[src/rtl/memory_access_controller.sv]
// memory_access_controller
//
// Memory-side sequencer between the control unit / data register pair and a
// synchronous RAM. A single-cycle read or write request is accepted while the
// controller is idle, the RAM is driven with a registered address (and write
// data/enable for writes), and completion is reported with a one-cycle `done`
// pulse. Reads additionally capture the RAM word into `dr_data` and pulse
// `dr_load` so the data register can latch it.
//
// Ports:
//   clk        system clock, everything on the rising edge
//   rst        synchronous active-high reset
//   rd_req     read request, honoured only while busy=0
//   wr_req     write request, honoured only while busy=0
//   addr_in    request address (from AR)
//   wr_data    write data (from DR data_out)
//   ram_rdata  RAM read data
//   ram_addr   registered RAM address
//   ram_wdata  registered RAM write data
//   ram_we     RAM write enable, one cycle per write
//   dr_data    last captured read word (to DR ram_in)
//   dr_load    one-cycle strobe to DR read
//   busy       transaction in progress
//   done       one-cycle completion pulse (read or write)
//   overrun    sticky: request while busy, or read+write collision
module memory_access_controller #(
    parameter int DATA_WIDTH  = 16,
    parameter int ADDR_WIDTH  = 8,
    parameter int RAM_LATENCY = 2
) (
    input  logic                  clk,
    input  logic                  rst,
    input  logic                  rd_req,
    input  logic                  wr_req,
    input  logic [ADDR_WIDTH-1:0] addr_in,
    input  logic [DATA_WIDTH-1:0] wr_data,
    input  logic [DATA_WIDTH-1:0] ram_rdata,
    output logic [ADDR_WIDTH-1:0] ram_addr,
    output logic [DATA_WIDTH-1:0] ram_wdata,
    output logic                  ram_we,
    output logic [DATA_WIDTH-1:0] dr_data,
    output logic                  dr_load,
    output logic                  busy,
    output logic                  done,
    output logic                  overrun
);

    typedef enum logic [1:0] {
        IDLE,
        RD_WAIT,
        WR_PULSE
    } state_t;

    // The counter is 4 bits wide, which bounds RAM_LATENCY to 1..15.
    localparam logic [3:0] LAT = 4'(RAM_LATENCY);

    state_t     state;
    state_t     state_next;
    logic [3:0] cnt;

    logic accept_rd;
    logic accept_wr;
    logic rd_finish;
    logic wr_finish;
    logic cnt_inc;
    logic overrun_set;

    // State register.
    always_ff @(posedge clk) begin
        if (rst) begin
            state <= IDLE;
        end else begin
            state <= state_next;
        end
    end

    // Next-state and per-edge decisions. A read wins a read/write collision;
    // the dropped write and any request arriving while busy only set overrun.
    always_comb begin
        state_next  = state;
        accept_rd   = 1'b0;
        accept_wr   = 1'b0;
        rd_finish   = 1'b0;
        wr_finish   = 1'b0;
        cnt_inc     = 1'b0;
        overrun_set = 1'b0;
        case (state)
            IDLE: begin
                if (rd_req) begin
                    accept_rd   = 1'b1;
                    state_next  = RD_WAIT;
                    overrun_set = wr_req;
                end else if (wr_req) begin
                    accept_wr  = 1'b1;
                    state_next = WR_PULSE;
                end
            end
            RD_WAIT: begin
                overrun_set = rd_req | wr_req;
                if (cnt == LAT) begin
                    rd_finish  = 1'b1;
                    state_next = IDLE;
                end else begin
                    cnt_inc = 1'b1;
                end
            end
            WR_PULSE: begin
                overrun_set = rd_req | wr_req;
                wr_finish   = 1'b1;
                state_next  = IDLE;
            end
            default: begin
                state_next = IDLE;
            end
        endcase
    end

    // Registered datapath and outputs. The counter starts at 1 on the
    // accepting edge so that the capture edge lands exactly RAM_LATENCY
    // edges after the request edge. Address and write data are sampled only
    // on acceptance and hold afterwards.
    always_ff @(posedge clk) begin
        if (rst) begin
            ram_addr  <= '0;
            ram_wdata <= '0;
            ram_we    <= 1'b0;
            dr_data   <= '0;
            dr_load   <= 1'b0;
            busy      <= 1'b0;
            done      <= 1'b0;
            overrun   <= 1'b0;
            cnt       <= 4'd0;
        end else begin
            ram_we  <= accept_wr;
            dr_load <= rd_finish;
            done    <= rd_finish | wr_finish;
            busy    <= (state_next != IDLE);
            overrun <= overrun | overrun_set;
            if (accept_rd || accept_wr) begin
                ram_addr <= addr_in;
            end
            if (accept_wr) begin
                ram_wdata <= wr_data;
            end
            if (rd_finish) begin
                dr_data <= ram_rdata;
            end
            if (accept_rd) begin
                cnt <= 4'd1;
            end else if (rd_finish) begin
                cnt <= 4'd0;
            end else if (cnt_inc) begin
                cnt <= cnt + 4'd1;
            end
        end
    end

endmodule

[config.mk]
export PLATFORM = ihp-sg13g2
export DESIGN_NAME = memory_access_controller
export DESIGN_NICKNAME = d
export VERILOG_FILES = /design/src/rtl/memory_access_controller.sv
export SDC_FILE = /design/constraint.sdc
export NUM_CORES = 1
export LEC_CHECK = 0
export ABC_AREA = 1
export ABC_CLOCK_PERIOD_IN_PS = 1200
export BUFFER_PORTS_ARGS = -buffer_cell sg13g2_buf_2
export CORE_MARGIN = 25
export CORE_UTILIZATION = 49
export DETAILED_ROUTE_END_ITERATION = 8
export GPL_TIMING_DRIVEN = 0
export PLACE_DENSITY = 0.81
export RECOVER_POWER = 50
export SYNTH_ARGS = -nofsm -noshare
export SYNTH_HDL_FRONTEND = slang
export SYNTH_SLANG_ARGS = --single-unit
[constraint.sdc]
create_clock -name clk -period 1.2 [get_ports clk]
set_input_delay 0 -clock clk [delete_from_list [all_inputs] [get_ports clk]]
set_output_delay 0 -clock clk [all_outputs]
set_load 0.02 [all_outputs]
==> results of run 1 <==
## layout by cell type, fill, tap and decap left out, drive strengths merged
master       netlist  routed
buf               10     119
and3               1       1
nor3               2       2
dfrbpq            50      50
dlygate4sd3        0      41
nand2             31      31
nand2b             1       1
nand3              2       2
inv               51      57
a21oi             25      25
o21ai             42      42
and2               1       1
nor2              13      13
a22oi              1       1
tiehi              1      50
## registers in the layout (all words and copies together), names as in the netlist
| signal | count |
|---|---|
| busy | 1 |
| cnt | 4 |
| done | 1 |
| dr_data | 16 |
| dr_load | 1 |
| overrun | 1 |
| ram_addr | 8 |
| ram_wdata | 16 |
| state | 2 |
## cell usage after synthesis
| cell | number |
|---|---|
| o21ai_1 | 42 |
| nor3_1 | 2 |
| nor2_2 | 4 |
| inv_2 | 1 |
| nand2_2 | 2 |
| tiehi | 1 |
| buf_4 | 2 |
| nand2b_1 | 1 |
| nand3_1 | 2 |
| a21oi_1 | 25 |
| a22oi_1 | 1 |
| and3_1 | 1 |
| buf_8 | 1 |
| nand2_1 | 29 |
| buf_1 | 2 |
| inv_4 | 1 |
| buf_2 | 5 |
| inv_1 | 49 |
| and2_1 | 1 |
| dfrbpq_1 | 50 |
| nor2_1 | 9 |
## how the worst max path moves through the flow
stage,from,to,slack (ns),cells past startpoint
3_5_place_dp,cnt[1]$_SDFFE_PP0P_,dr_data[12]$_SDFFE_PP0P_,-0.02,9
3_3_place_gp,cnt[1]$_SDFFE_PP0P_,dr_data[11]$_SDFFE_PP0P_,0.24,7
4_1_cts,rst,dr_data[12]$_SDFFE_PP0P_,0.005,9
5_1_grt,state[1]$_SDFF_PP0_,ram_wdata[0]$_SDFFE_PP0P_,-0.001,6
2_1_floorplan,state[1]$_SDFF_PP0_,dr_data[0]$_SDFFE_PP0P_,0.33,6
6_report,state[1]$_SDFF_PP0_,ram_wdata[0]$_SDFFE_PP0P_,0.06,6
## power by group
part | switching, mW | internal (mW) | total [mW]
Combinational | 0.218 | 0.186 | 0.404
Clock | 0.374 | 0.292 | 0.666
Sequential | 0.0276 | 2.35 | 2.38
Total | 0.620 | 2.83 | 3.45
## critical path, delay by kind of cell, from the launching register on
family                 cells  cell delay (ns)
DFF                        1             0.21
buffers and inverters      2             0.51
AOI/OAI and AO/OA          2             0.12
and+or+nand+nor            2             0.18
## area by class of cell
cell class / instances / area [um2] / area share
Buffer: 10 / 112 / 0.0191
Inverter: 51 / 285 / 0.0483
Timing Repair Buffer: 141 / 1490 / 0.253
Clock inverter: 6 / 32.7 / 0.00554
Clock buffer: 9 / 131 / 0.0221
Multi-Input combinational cell: 119 / 1030 / 0.175
Tie cell: 50 / 363 / 0.0615
Sequential cell: 50 / 2450 / 0.416
## routing by layer
layer	routed length, um	vias to the layer above	global-route usage
Metal3	3290	80	0.0826
Metal5	0	-	0
Metal4	378	0	0.00563
Metal2	6350	930	0.209
Metal1	-	1115	-
## cells by family (layout without fill, tap and decap cells)
kind of cell,count (synthesis),count (layout),share of synthesized area
compound gates,68,68,0.159
simple gates,51,51,0.105
flops,50,50,0.631
other cells,1,50,0.00187
buf+inv,61,217,0.102
## through the flow
| stage | setup slack (ns) | TNS, ns | hold slack (ns) |
|---|---|---|---|
| 4_1_cts | 0.00516 | 0 | 0.00475 |
| 3_5_place_dp | -0.0196 | -0.0574 | 0.178 |
| 2_1_floorplan | 0.331 | 0 | 0.0527 |
| 3_3_place_gp | 0.239 | 0 | 0.173 |
| 5_1_grt | -0.00130 | -0.00189 | 0.00697 |
| 6_report | 0.0617 | 0 | -0.00262 |
## timing repair
action / in CTS / in global routing
pin swaps: 0 / 2
resized for setup: 1 / 9
endpoints found under the setup margin: 7 / 17
endpoints found under the hold margin: 43 / 0
setup buffers: 0 / 2
hold buffers: 41 / 0
==> results by group, run 1 <==
Run status
  • Outcome: finished with violations
  • Failing checks: hold timing

CTS
  • CTS tree: done
  • Htree depth: 3
  • Clock slew seen by the registers of the worst setup and hold paths: 0.05 ns
  • Clock tree sinks: 50
  • Clock Root Buffer: buf_4
  • Num CTS Buffers: 9
  • Skew-Pair Late Insertion Delay: around 0.23 ns
  • Max Buffers Root-to-Sink: 2

Yosys
  • Area contributors post-synth: dfrbpq_1 63%, o21ai_1 9.8%, inv_1 6.9%
  • Synthesized instance count: roughly 230
  • Synth area leader: dfrbpq_1
  • Synthesized cell area: a little under 4000 um2
  • Register bit total from synthesis: 50
  • Seq/Total Area, Yosys: 0.631
  • Yosys warns: 1
  • Post-synth top area share: 0.631
  • Synth unique cells: 21
  • Mean area per synthesized cell: 16.8 um2

Setup path
  • R2R depth: 6
  • Worst reg2reg path startpoint: state[1]$_SDFF_PP0_
  • Critical Path AT: between 1 and 1.5 ns
  • Reg-to-Reg End: ram_wdata[0]$_SDFFE_PP0P_
  • Worst EP required: 1.31 ns
  • Crit Path Class: flop to flop
  • Critical Path Sink Type: flop
  • Slowest-stage cell, CP: dlygate4sd3_1
  • Slowest stage delay, CP: 0.39 ns
  • R2r setup slk: 0.06 ns
  • Critical path fanouts, max: 6
  • Startpoint Class: flop
  • Worst-path cell chain: nor2_2 -> nand3_1 -> buf_2 -> o21ai_1 -> dlygate4sd3_1 -> a21oi_1

Timing
  • Tmin final: roughly 1.1 ns
  • Part of the cycle the worst path needs: 0.949
  • Slew Limit Headroom: 0.926
  • Final setup viols: 0
  • Fin. max-slew vios: 0
  • Worst Skew: 0.00443 ns
  • Final hold violation count: 1
  • Max Freq: a little under 0.9 GHz
  • Tightest Pin Transition: ~0.19 ns
  • Max-fanout violation count: 0
  • Min Hold Slack: -0.00262 ns

Placed design
  • Placed cell areas: slightly above 5000 um2
  • Port bufs: 88
  • Placed wire-length estimate: roughly 7000 um
  • Cell count after placement: ~380
  • Gpl congestion: just over 0.5

Drt
  • Wirelength per Cell: 23.0 um
  • Avg Vias per Cell: 4.87
  • DRT Wirelength: ~10000 um
  • Antenna-violating nets left: 0
  • TritonRoute pass-1 iters: 4
  • Via count: between 2k and 2.5k
  • Drc violations: 0
  • 1st-iter DRT viols: between 100 and 150

Power and ir drop
  • Pwr/cell area: a little under 600 nW/um2
  • Total power: between 3 and 4 mW
  • LEAKAGE: between 100 and 150 nW
  • Max VDD drop: 6.74 mV

Min path
  • Worst hold start: wr_data[5]
  • Hold Path End: ram_wdata[5]$_SDFFE_PP0P_
  • Min-delay worst type: input pin to flop
  • Hold Crit Depth: 3

Global route
  • Total track usage: 0.0703
  • Largest net degree at the start of global routing: 9
  • Grt ovf: 0
  • Vias in the first global route: approximately 2.1k
  • Number of antenna violations at the first check in global routing: 0
  • First-pass GRT wire length: between 10000 and 15000 um

Floorplanning
  • IO Count: 89
  • Core Box Area: about 7700 um2
  • Area of the die: slightly below 20000 um2
  • # Taps: 0
  • Initial Util: 0.505
  • Die H: 139 um
  • Die width: 139 um
  • Cell Rows: 23

Layout
  • Layout area overhead: 52.0%
  • Fin util: 0.768
  • Final cell count without fillers: ~440
  • Antenna cell count: 0
  • Fillers: 352
  • Ratio of cells with drive above 1 in the final layout: 0.174
  • Final #Nets: around 480
  • Final instance area: between 5000 and 6000 um2

Flow run
  • Max Cap Viol: 0
Note: power is estimated with default switching activity, not from simulation.
==> run 2, diff against run 1 <==
--- a/config.mk
+++ b/config.mk
@@ -5,11 +5,10 @@
 export SDC_FILE = /design/constraint.sdc
 export NUM_CORES = 1
 export LEC_CHECK = 0
-export ABC_AREA = 1
 export ABC_CLOCK_PERIOD_IN_PS = 1200
 export BUFFER_PORTS_ARGS = -buffer_cell sg13g2_buf_2
 export CORE_MARGIN = 25
-export CORE_UTILIZATION = 49
+export CORE_UTILIZATION = 50
 export DETAILED_ROUTE_END_ITERATION = 8
 export GPL_TIMING_DRIVEN = 0
 export PLACE_DENSITY = 0.81
==> run 2 against run 1 <==
Net effect: the run now ends clean; global-route usage down 0.050 points; cell area is 2.8% higher; clock-buffer cell count stayed put; critical path depth up 1; clock skew grew 0.00084 ns; register-to-register slack barely moved; flip-flop and latch count did not move; via count is 2.0% lower; utilization grew 1.3 points; first-iteration DRC count fell by 4.0%; area after synthesis is 4.7% higher.
==> results by group, run 2 <==
Run status
  • Outcome: completed

Drt
  • Metal2 wire length: around 6300 um
  • Drc violations: 0
  • DRT Wirelength: around 10000 um
  • Antenna-violating nets left: 0
  • Avg Vias per Cell: between 4 and 5
  • 1st-iter DRT viols: around 120
  • DR top layer: Metal4
  • Metal4 WL: between 200 and 250 um
  • Wirelength per Cell: about 23 um
  • DR WL Metal3: 3460 um
  • Via count: 2083
  • TritonRoute pass-1 iters: 4

Global route
  • Largest net degree at the start of global routing: 9
  • First-pass GRT wire length: 14900 um
  • Grt ovf: 0
  • Total track usage: 0.0698
  • Number of antenna violations at the first check in global routing: 0
  • Vias in the first global route: between 2k and 2.5k

Timing
  • Min Hold Slack: approximately 0.041 ns
  • Tightest Pin Transition: approximately 0.22 ns
  • RSZ-0062 raised after global routing: no
  • Fin. max-slew vios: 0
  • Slew Limit Headroom: 0.913
  • Max-fanout violation count: 0
  • Final setup viols: 0
  • TNS Setup: 0 ns
  • Max Freq: 0.889 GHz
  • Worst Skew: roughly 0.0053 ns
  • Tmin final: around 1.1 ns
  • Final hold violation count: 0
  • Part of the cycle the worst path needs: 0.937

Floorplanning
  • Die H: 140 um
  • Die width: 140 um
  • IO Count: 89
  • Initial Util: 0.524
  • # Taps: 0
  • Area of the die: roughly 20000 um2
  • Cell Rows: 23
  • Core Box Area: roughly 7800 um2

Setup path
  • Critical Path Sink Type: flop
  • Worst EP required: 1.29 ns
  • Reg-to-Reg End: dr_data[0]$_SDFFE_PP0P_
  • Critical path fanouts, max: 8
  • Slowest stage delay, CP: around 0.25 ns
  • R2R depth: 7
  • Crit Path Class: flop to flop
  • R2r setup slk: between 0.07 and 0.08 ns
  • Startpoint Class: flop
  • Worst-path cell chain: nor3_2 -> and3_1 -> buf_8 -> buf_16 -> buf_2 -> nand2_2 -> a21oi_2
  • Worst reg2reg path startpoint: cnt[0]$_SDFFE_PP0P_
  • Slowest-stage cell, CP: dfrbpq_1
  • Critical Path AT: between 1 and 1.5 ns

Yosys
  • Register bit total from synthesis: 50
  • Synth unique cells: 27
  • Synthesized instance count: roughly 230
  • Yosys warns: 1
  • Post-synth top area share: 0.603
  • Seq/Total Area, Yosys: 0.603
  • Synthesized cell area: 4060 um2
  • Synth Flop Type: dfrbpq_1
  • Most instantiated cells after synthesis: 72 x nand2_1, 50 x dfrbpq_1, 38 x a21oi_1
  • Mean area per synthesized cell: ~18 um2
  • Area contributors post-synth: dfrbpq_1 60%, nand2_1 13%, a21oi_1 8.5%
  • Top-count cell post-synth: nand2_1
  • Synth area leader: dfrbpq_1

Placed design
  • Placed cell areas: 5280 um2
  • Port bufs: between 80 and 90
  • Gpl congestion: 0.512
  • Placed wire-length estimate: around 7400 um

CTS
  • Htree depth: 3
  • Skew-Pair Late Insertion Delay: 0.22 ns
  • Clock Root Buffer: buf_4
  • Max Buffers Root-to-Sink: 2
  • Num CTS Buffers: 9
  • Clock slew seen by the registers of the worst setup and hold paths: around 0.05 ns
  • CTS tree: done
  • Clock tree sinks: 50

Min path
  • Hold Crit Depth: 3
  • Hold Path End: state[0]$_SDFF_PP0_
  • Worst hold start: rd_req
  • Min-delay worst type: input pin to flop

Power and ir drop
  • Total power: about 3.3 mW
  • Pwr/cell area: ~550 nW/um2
  • Max VDD drop: ~4.8 mV
  • Sequential power share: 0.700
  • Int Pwr: around 2.8 mW
  • LEAKAGE: roughly 140 nW
  • Logic pwr share: 0.105
  • Sw Share: 0.168
  • Clk pwr share: 0.196
  • Switching pwr: 562 uW

Layout
  • Multi-input gate area: between 1000 and 1500 um2
  • Most common cell after layout, fill and taps aside: nand2_1
  • Top flop regs: dr_data x16, ram_wdata x16, ram_addr x8
  • Layout area overhead: 49.2%
  • Final instance area: roughly 6100 um2
  • Register area: ~2500 um2
  • Ratio of cells with drive above 1 in the final layout: 0.202
  • Antenna cell count: 0
  • Fillers: 358
  • Most frequent cells in the layout: 72 x nand2_1, 58 x buf_1, 50 x tiehi
  • Final #Nets: 470

Flow run
  • Max Cap Viol: 0
-- run 2: power by group through the flow --
stage | Combinational [mW] | Sequential (mW) | Clock [mW]
final | 0.350 | 2.34 | 0.655
after global routing | 0.383 | 2.34 | 0.737
after CTS | 0.355 | 2.34 | 0.678
after detailed placement | 0.269 | 2.37 | 0
after global placement | 0.258 | 2.37 | 0
after floorplan | 0.114 | 2.40 | 0
-- run 2: logic make-up after synthesis --
logic type | share of synthesized area
and+or+nand+nor | 0.211
AOI/OAI and AO/OA | 0.129
DFF | 0.603
buffers and inverters | 0.0487
xor gates and xnor gates | 0.00714
other | 0.00179
-- run 2: critical path, delay by kind of cell (launching register included) --
family	cells	cell delay [ns]
AOI/OAI and AO/OA	1	0.06
buffers and inverters	3	0.31
DFF	1	0.25
and+or+nand+nor	3	0.37
-- run 2: final cells by class --
| class | count | share of cell area |
|---|---|---|
| flip-flops and latches | 50 | 0.404 |
| clock inverters | 6 | 0.00538 |
| plain buffers | 12 | 0.0290 |
| inverters | 4 | 0.00359 |
| tie cells | 50 | 0.0598 |
| multi-input cells | 159 | 0.234 |
| repair buffers | 140 | 0.243 |
| clock buffers | 9 | 0.0215 |
-- run 2: worst max path at each step --
stage,start,to,slack (ns)
3_5_place_dp,state[0]$_SDFF_PP0_,dr_data[0]$_SDFFE_PP0P_,-0.12
6_report,cnt[0]$_SDFFE_PP0P_,dr_data[0]$_SDFFE_PP0P_,0.08
2_1_floorplan,state[0]$_SDFF_PP0_,dr_data[10]$_SDFFE_PP0P_,0.25
3_3_place_gp,state[1]$_SDFF_PP0_,ram_wdata[9]$_SDFFE_PP0P_,0.12
5_1_grt,cnt[0]$_SDFFE_PP0P_,dr_data[10]$_SDFFE_PP0P_,0.006
4_1_cts,state[1]$_SDFF_PP0_,ram_wdata[15]$_SDFFE_PP0P_,0.02
-- run 2: timing repair --
action	in CTS	in global routing
endpoints found under the setup margin	16	16
hold buffers	41	0
pin swaps	1	0
endpoints found under the hold margin	42	0
gates resized for setup	1	4
setup buffers	2	0
-- run 2: per-stage QoR --
step / util / worst slack, ns / cells
2_1_floorplan: - / 0.249 / 275
3_3_place_gp: 0.672 / 0.121 / 363
3_5_place_dp: 0.681 / -0.115 / 372
4_1_cts: 0.790 / 0.0215 / 430
5_1_grt: 0.781 / 0.00570 / 430
6_report: 0.781 / 0.0754 / 430
-- run 2: layer usage --
metal   GRT usage  vias up
Metal5          0        -
Metal4          0        0
Metal3     0.0858       30
Metal2      0.209      922
Metal1          -     1131
==> run 3, diff against run 2 <==
--- a/config.mk
+++ b/config.mk
@@ -7,11 +7,14 @@
 export LEC_CHECK = 0
 export ABC_CLOCK_PERIOD_IN_PS = 1200
 export BUFFER_PORTS_ARGS = -buffer_cell sg13g2_buf_2
+export CAP_MARGIN = 25
+export CELL_PAD_IN_SITES_DETAIL_PLACEMENT = 0
+export CELL_PAD_IN_SITES_GLOBAL_PLACEMENT = 1
 export CORE_MARGIN = 25
-export CORE_UTILIZATION = 50
+export CORE_UTILIZATION = 39
 export DETAILED_ROUTE_END_ITERATION = 8
 export GPL_TIMING_DRIVEN = 0
-export PLACE_DENSITY = 0.81
+export PLACE_DENSITY_LB_ADDON = 0.1
 export RECOVER_POWER = 50
 export SYNTH_ARGS = -nofsm -noshare
 export SYNTH_HDL_FRONTEND = slang
==> run 3 against run 2 <==
Net effect: cell area grew 0.12%; global-route usage shrank 1.3 points; cell count grew 0.23%; hold slack lost 0.013 ns; critical path type unchanged.
==> results by group, run 3 (synthesis results as in run 2) <==
Run status
  • Outcome: completed

Floorplanning
  • Cell Rows: 26
  • # Taps: 0
  • Initial Util: 0.408
  • Area of the die: between 20000 and 25000 um2
  • Die H: about 150 um
  • Die width: ~150 um
  • IO Count: 89
  • Core Box Area: 9950 um2

Drt
  • Metal4 WL: slightly below 90 um
  • Antenna-violating nets left: 0
  • DR top layer: Metal4
  • Drc violations: 0
  • 1st-iter DRT viols: roughly 130
  • Avg Vias per Cell: about 4.7
  • DR WL Metal3: around 3800 um
  • Via count: 2032
  • Metal2 wire length: between 5000 and 6000 um
  • DRT Wirelength: 9660 um
  • TritonRoute pass-1 iters: 4
  • Wirelength per Cell: 22.4 um

Timing
  • Tmin final: between 1 and 1.5 ns
  • Slew Limit Headroom: 0.908
  • Max-fanout violation count: 0
  • Max Freq: slightly above 0.9 GHz
  • RSZ-0062 raised after global routing: no
  • Min Hold Slack: 0.0284 ns
  • Fin. max-slew vios: 0
  • Final hold violation count: 0
  • Final setup viols: 0
  • Tightest Pin Transition: between 0.2 and 0.25 ns
  • Final Worst Setup Slack: between 0.1 and 0.15 ns
  • Worst Skew: roughly 0.0030 ns
  • Part of the cycle the worst path needs: 0.912

Power and ir drop
  • LEAKAGE: approximately 270 nW
  • Max VDD drop: 5.72 mV
  • Total power: about 3.4 mW
  • Pwr/cell area: 552 nW/um2

CTS
  • Clock tree sinks: 50
  • Clock Root Buffer: buf_4
  • CTS tree: done
  • Clock slew seen by the registers of the worst setup and hold paths: around 0.050 ns
  • Max Buffers Root-to-Sink: 2
  • Num CTS Buffers: 9
  • Skew-Pair Late Insertion Delay: around 0.23 ns
  • Htree depth: 3

Global route
  • Vias in the first global route: about 2.1k
  • First-pass GRT wire length: between 10000 and 15000 um
  • Total track usage: 0.0564
  • Grt ovf: 0
  • Number of antenna violations at the first check in global routing: 0
  • Largest net degree at the start of global routing: 9

Setup path
  • Worst EP required: ~1.3 ns
  • Critical Path AT: 1.20 ns
  • Startpoint Class: flop
  • Critical Path Sink Type: flop
  • Critical path fanouts, max: 8
  • Crit Path Class: flop to flop

Layout
  • Ratio of cells with drive above 1 in the final layout: 0.202
  • Most common cell after layout, fill and taps aside: nand2_1
  • Antenna cell count: 0
  • Final #Nets: ~470
  • Top flop regs: dr_data x16, ram_wdata x16, ram_addr x8
  • Layout area overhead: 49.4%
  • Final cell count without fillers: 431
  • Final instance area: 6070 um2
  • Most frequent cells in the layout: 72 x nand2_1, 59 x buf_1, 50 x tiehi

Placed design
  • Gpl congestion: 0.514
  • Setup WS pre-CTS: -0.136 ns
  • Port bufs: 88
  • Placed wire-length estimate: between 7000 and 8000 um
  • Placed cell areas: 5280 um2
  • Cell count after placement: 372

Flow run
  • Max Cap Viol: 0

Min path
  • Min-delay worst type: input pin to flop
[run 3: final timing paths]
| check | endpoint | cells after the start | start | slack, ns |
|---|---|---|---|---|
| worst max-delay path | dr_data[15]$_SDFFE_PP0P_ | 7 | cnt[0]$_SDFFE_PP0P_ | 0.11 |
| worst min-delay path | state[0]$_SDFF_PP0_ | 3 | rd_req | 0.03 |
| worst min register to register | overrun$_SDFF_PP0_ | 2 | overrun$_SDFF_PP0_ | 0.29 |
| worst max register to register | dr_data[15]$_SDFFE_PP0P_ | 7 | cnt[0]$_SDFFE_PP0P_ | 0.11 |
[run 3: metal layers]
metal | vias up | global-route usage
Metal1 | 1138 | -
Metal3 | 17 | 0.0808
Metal2 | 877 | 0.153
Metal5 | - | 0
Metal4 | 0 | 0
[run 3: through the flow]
stage	setup TNS (ns)	util
5_1_grt	0	0.610
3_3_place_gp	0	0.524
3_5_place_dp	-1.81	0.531
6_report	0	0.610
2_1_floorplan	0	-
4_1_cts	0	0.617
[run 3: report_power, final]
group / internal (mW) / switching, mW / total [mW]
Clock: 0.292 / 0.370 / 0.662
Combinational: 0.175 / 0.172 / 0.347
Sequential: 2.32 / 0.0231 / 2.34
Total: 2.79 / 0.565 / 3.35
[run 3: repair_timing]
item	in CTS	in global routing
setup endpoints to repair	16	15
pin swaps	1	0
hold buffers	41	0
setup buffers	3	0
gates resized for setup	2	4
endpoints found under the hold margin	42	0
[run 3: area by class of cell]
class                   instances  area (um2)
tie cells                      50         363
clock inverters                 6        32.7
inverters                       4        21.8
clock buffers                   9         131
flip-flops and latches         50        2450
plain buffers                  12         176
fillers                       575        3880
repair buffers                141        1480
multi-input cells             159        1410
[run 3: worst max-delay path, stage by stage, from the launching register on]
cell      delay (ns)
dfrbpq_2        0.22
nor3_1          0.15
nand3_1         0.11
buf_4           0.11
buf_4           0.08
buf_1           0.14
nand2_1         0.08
a21oi_2         0.06
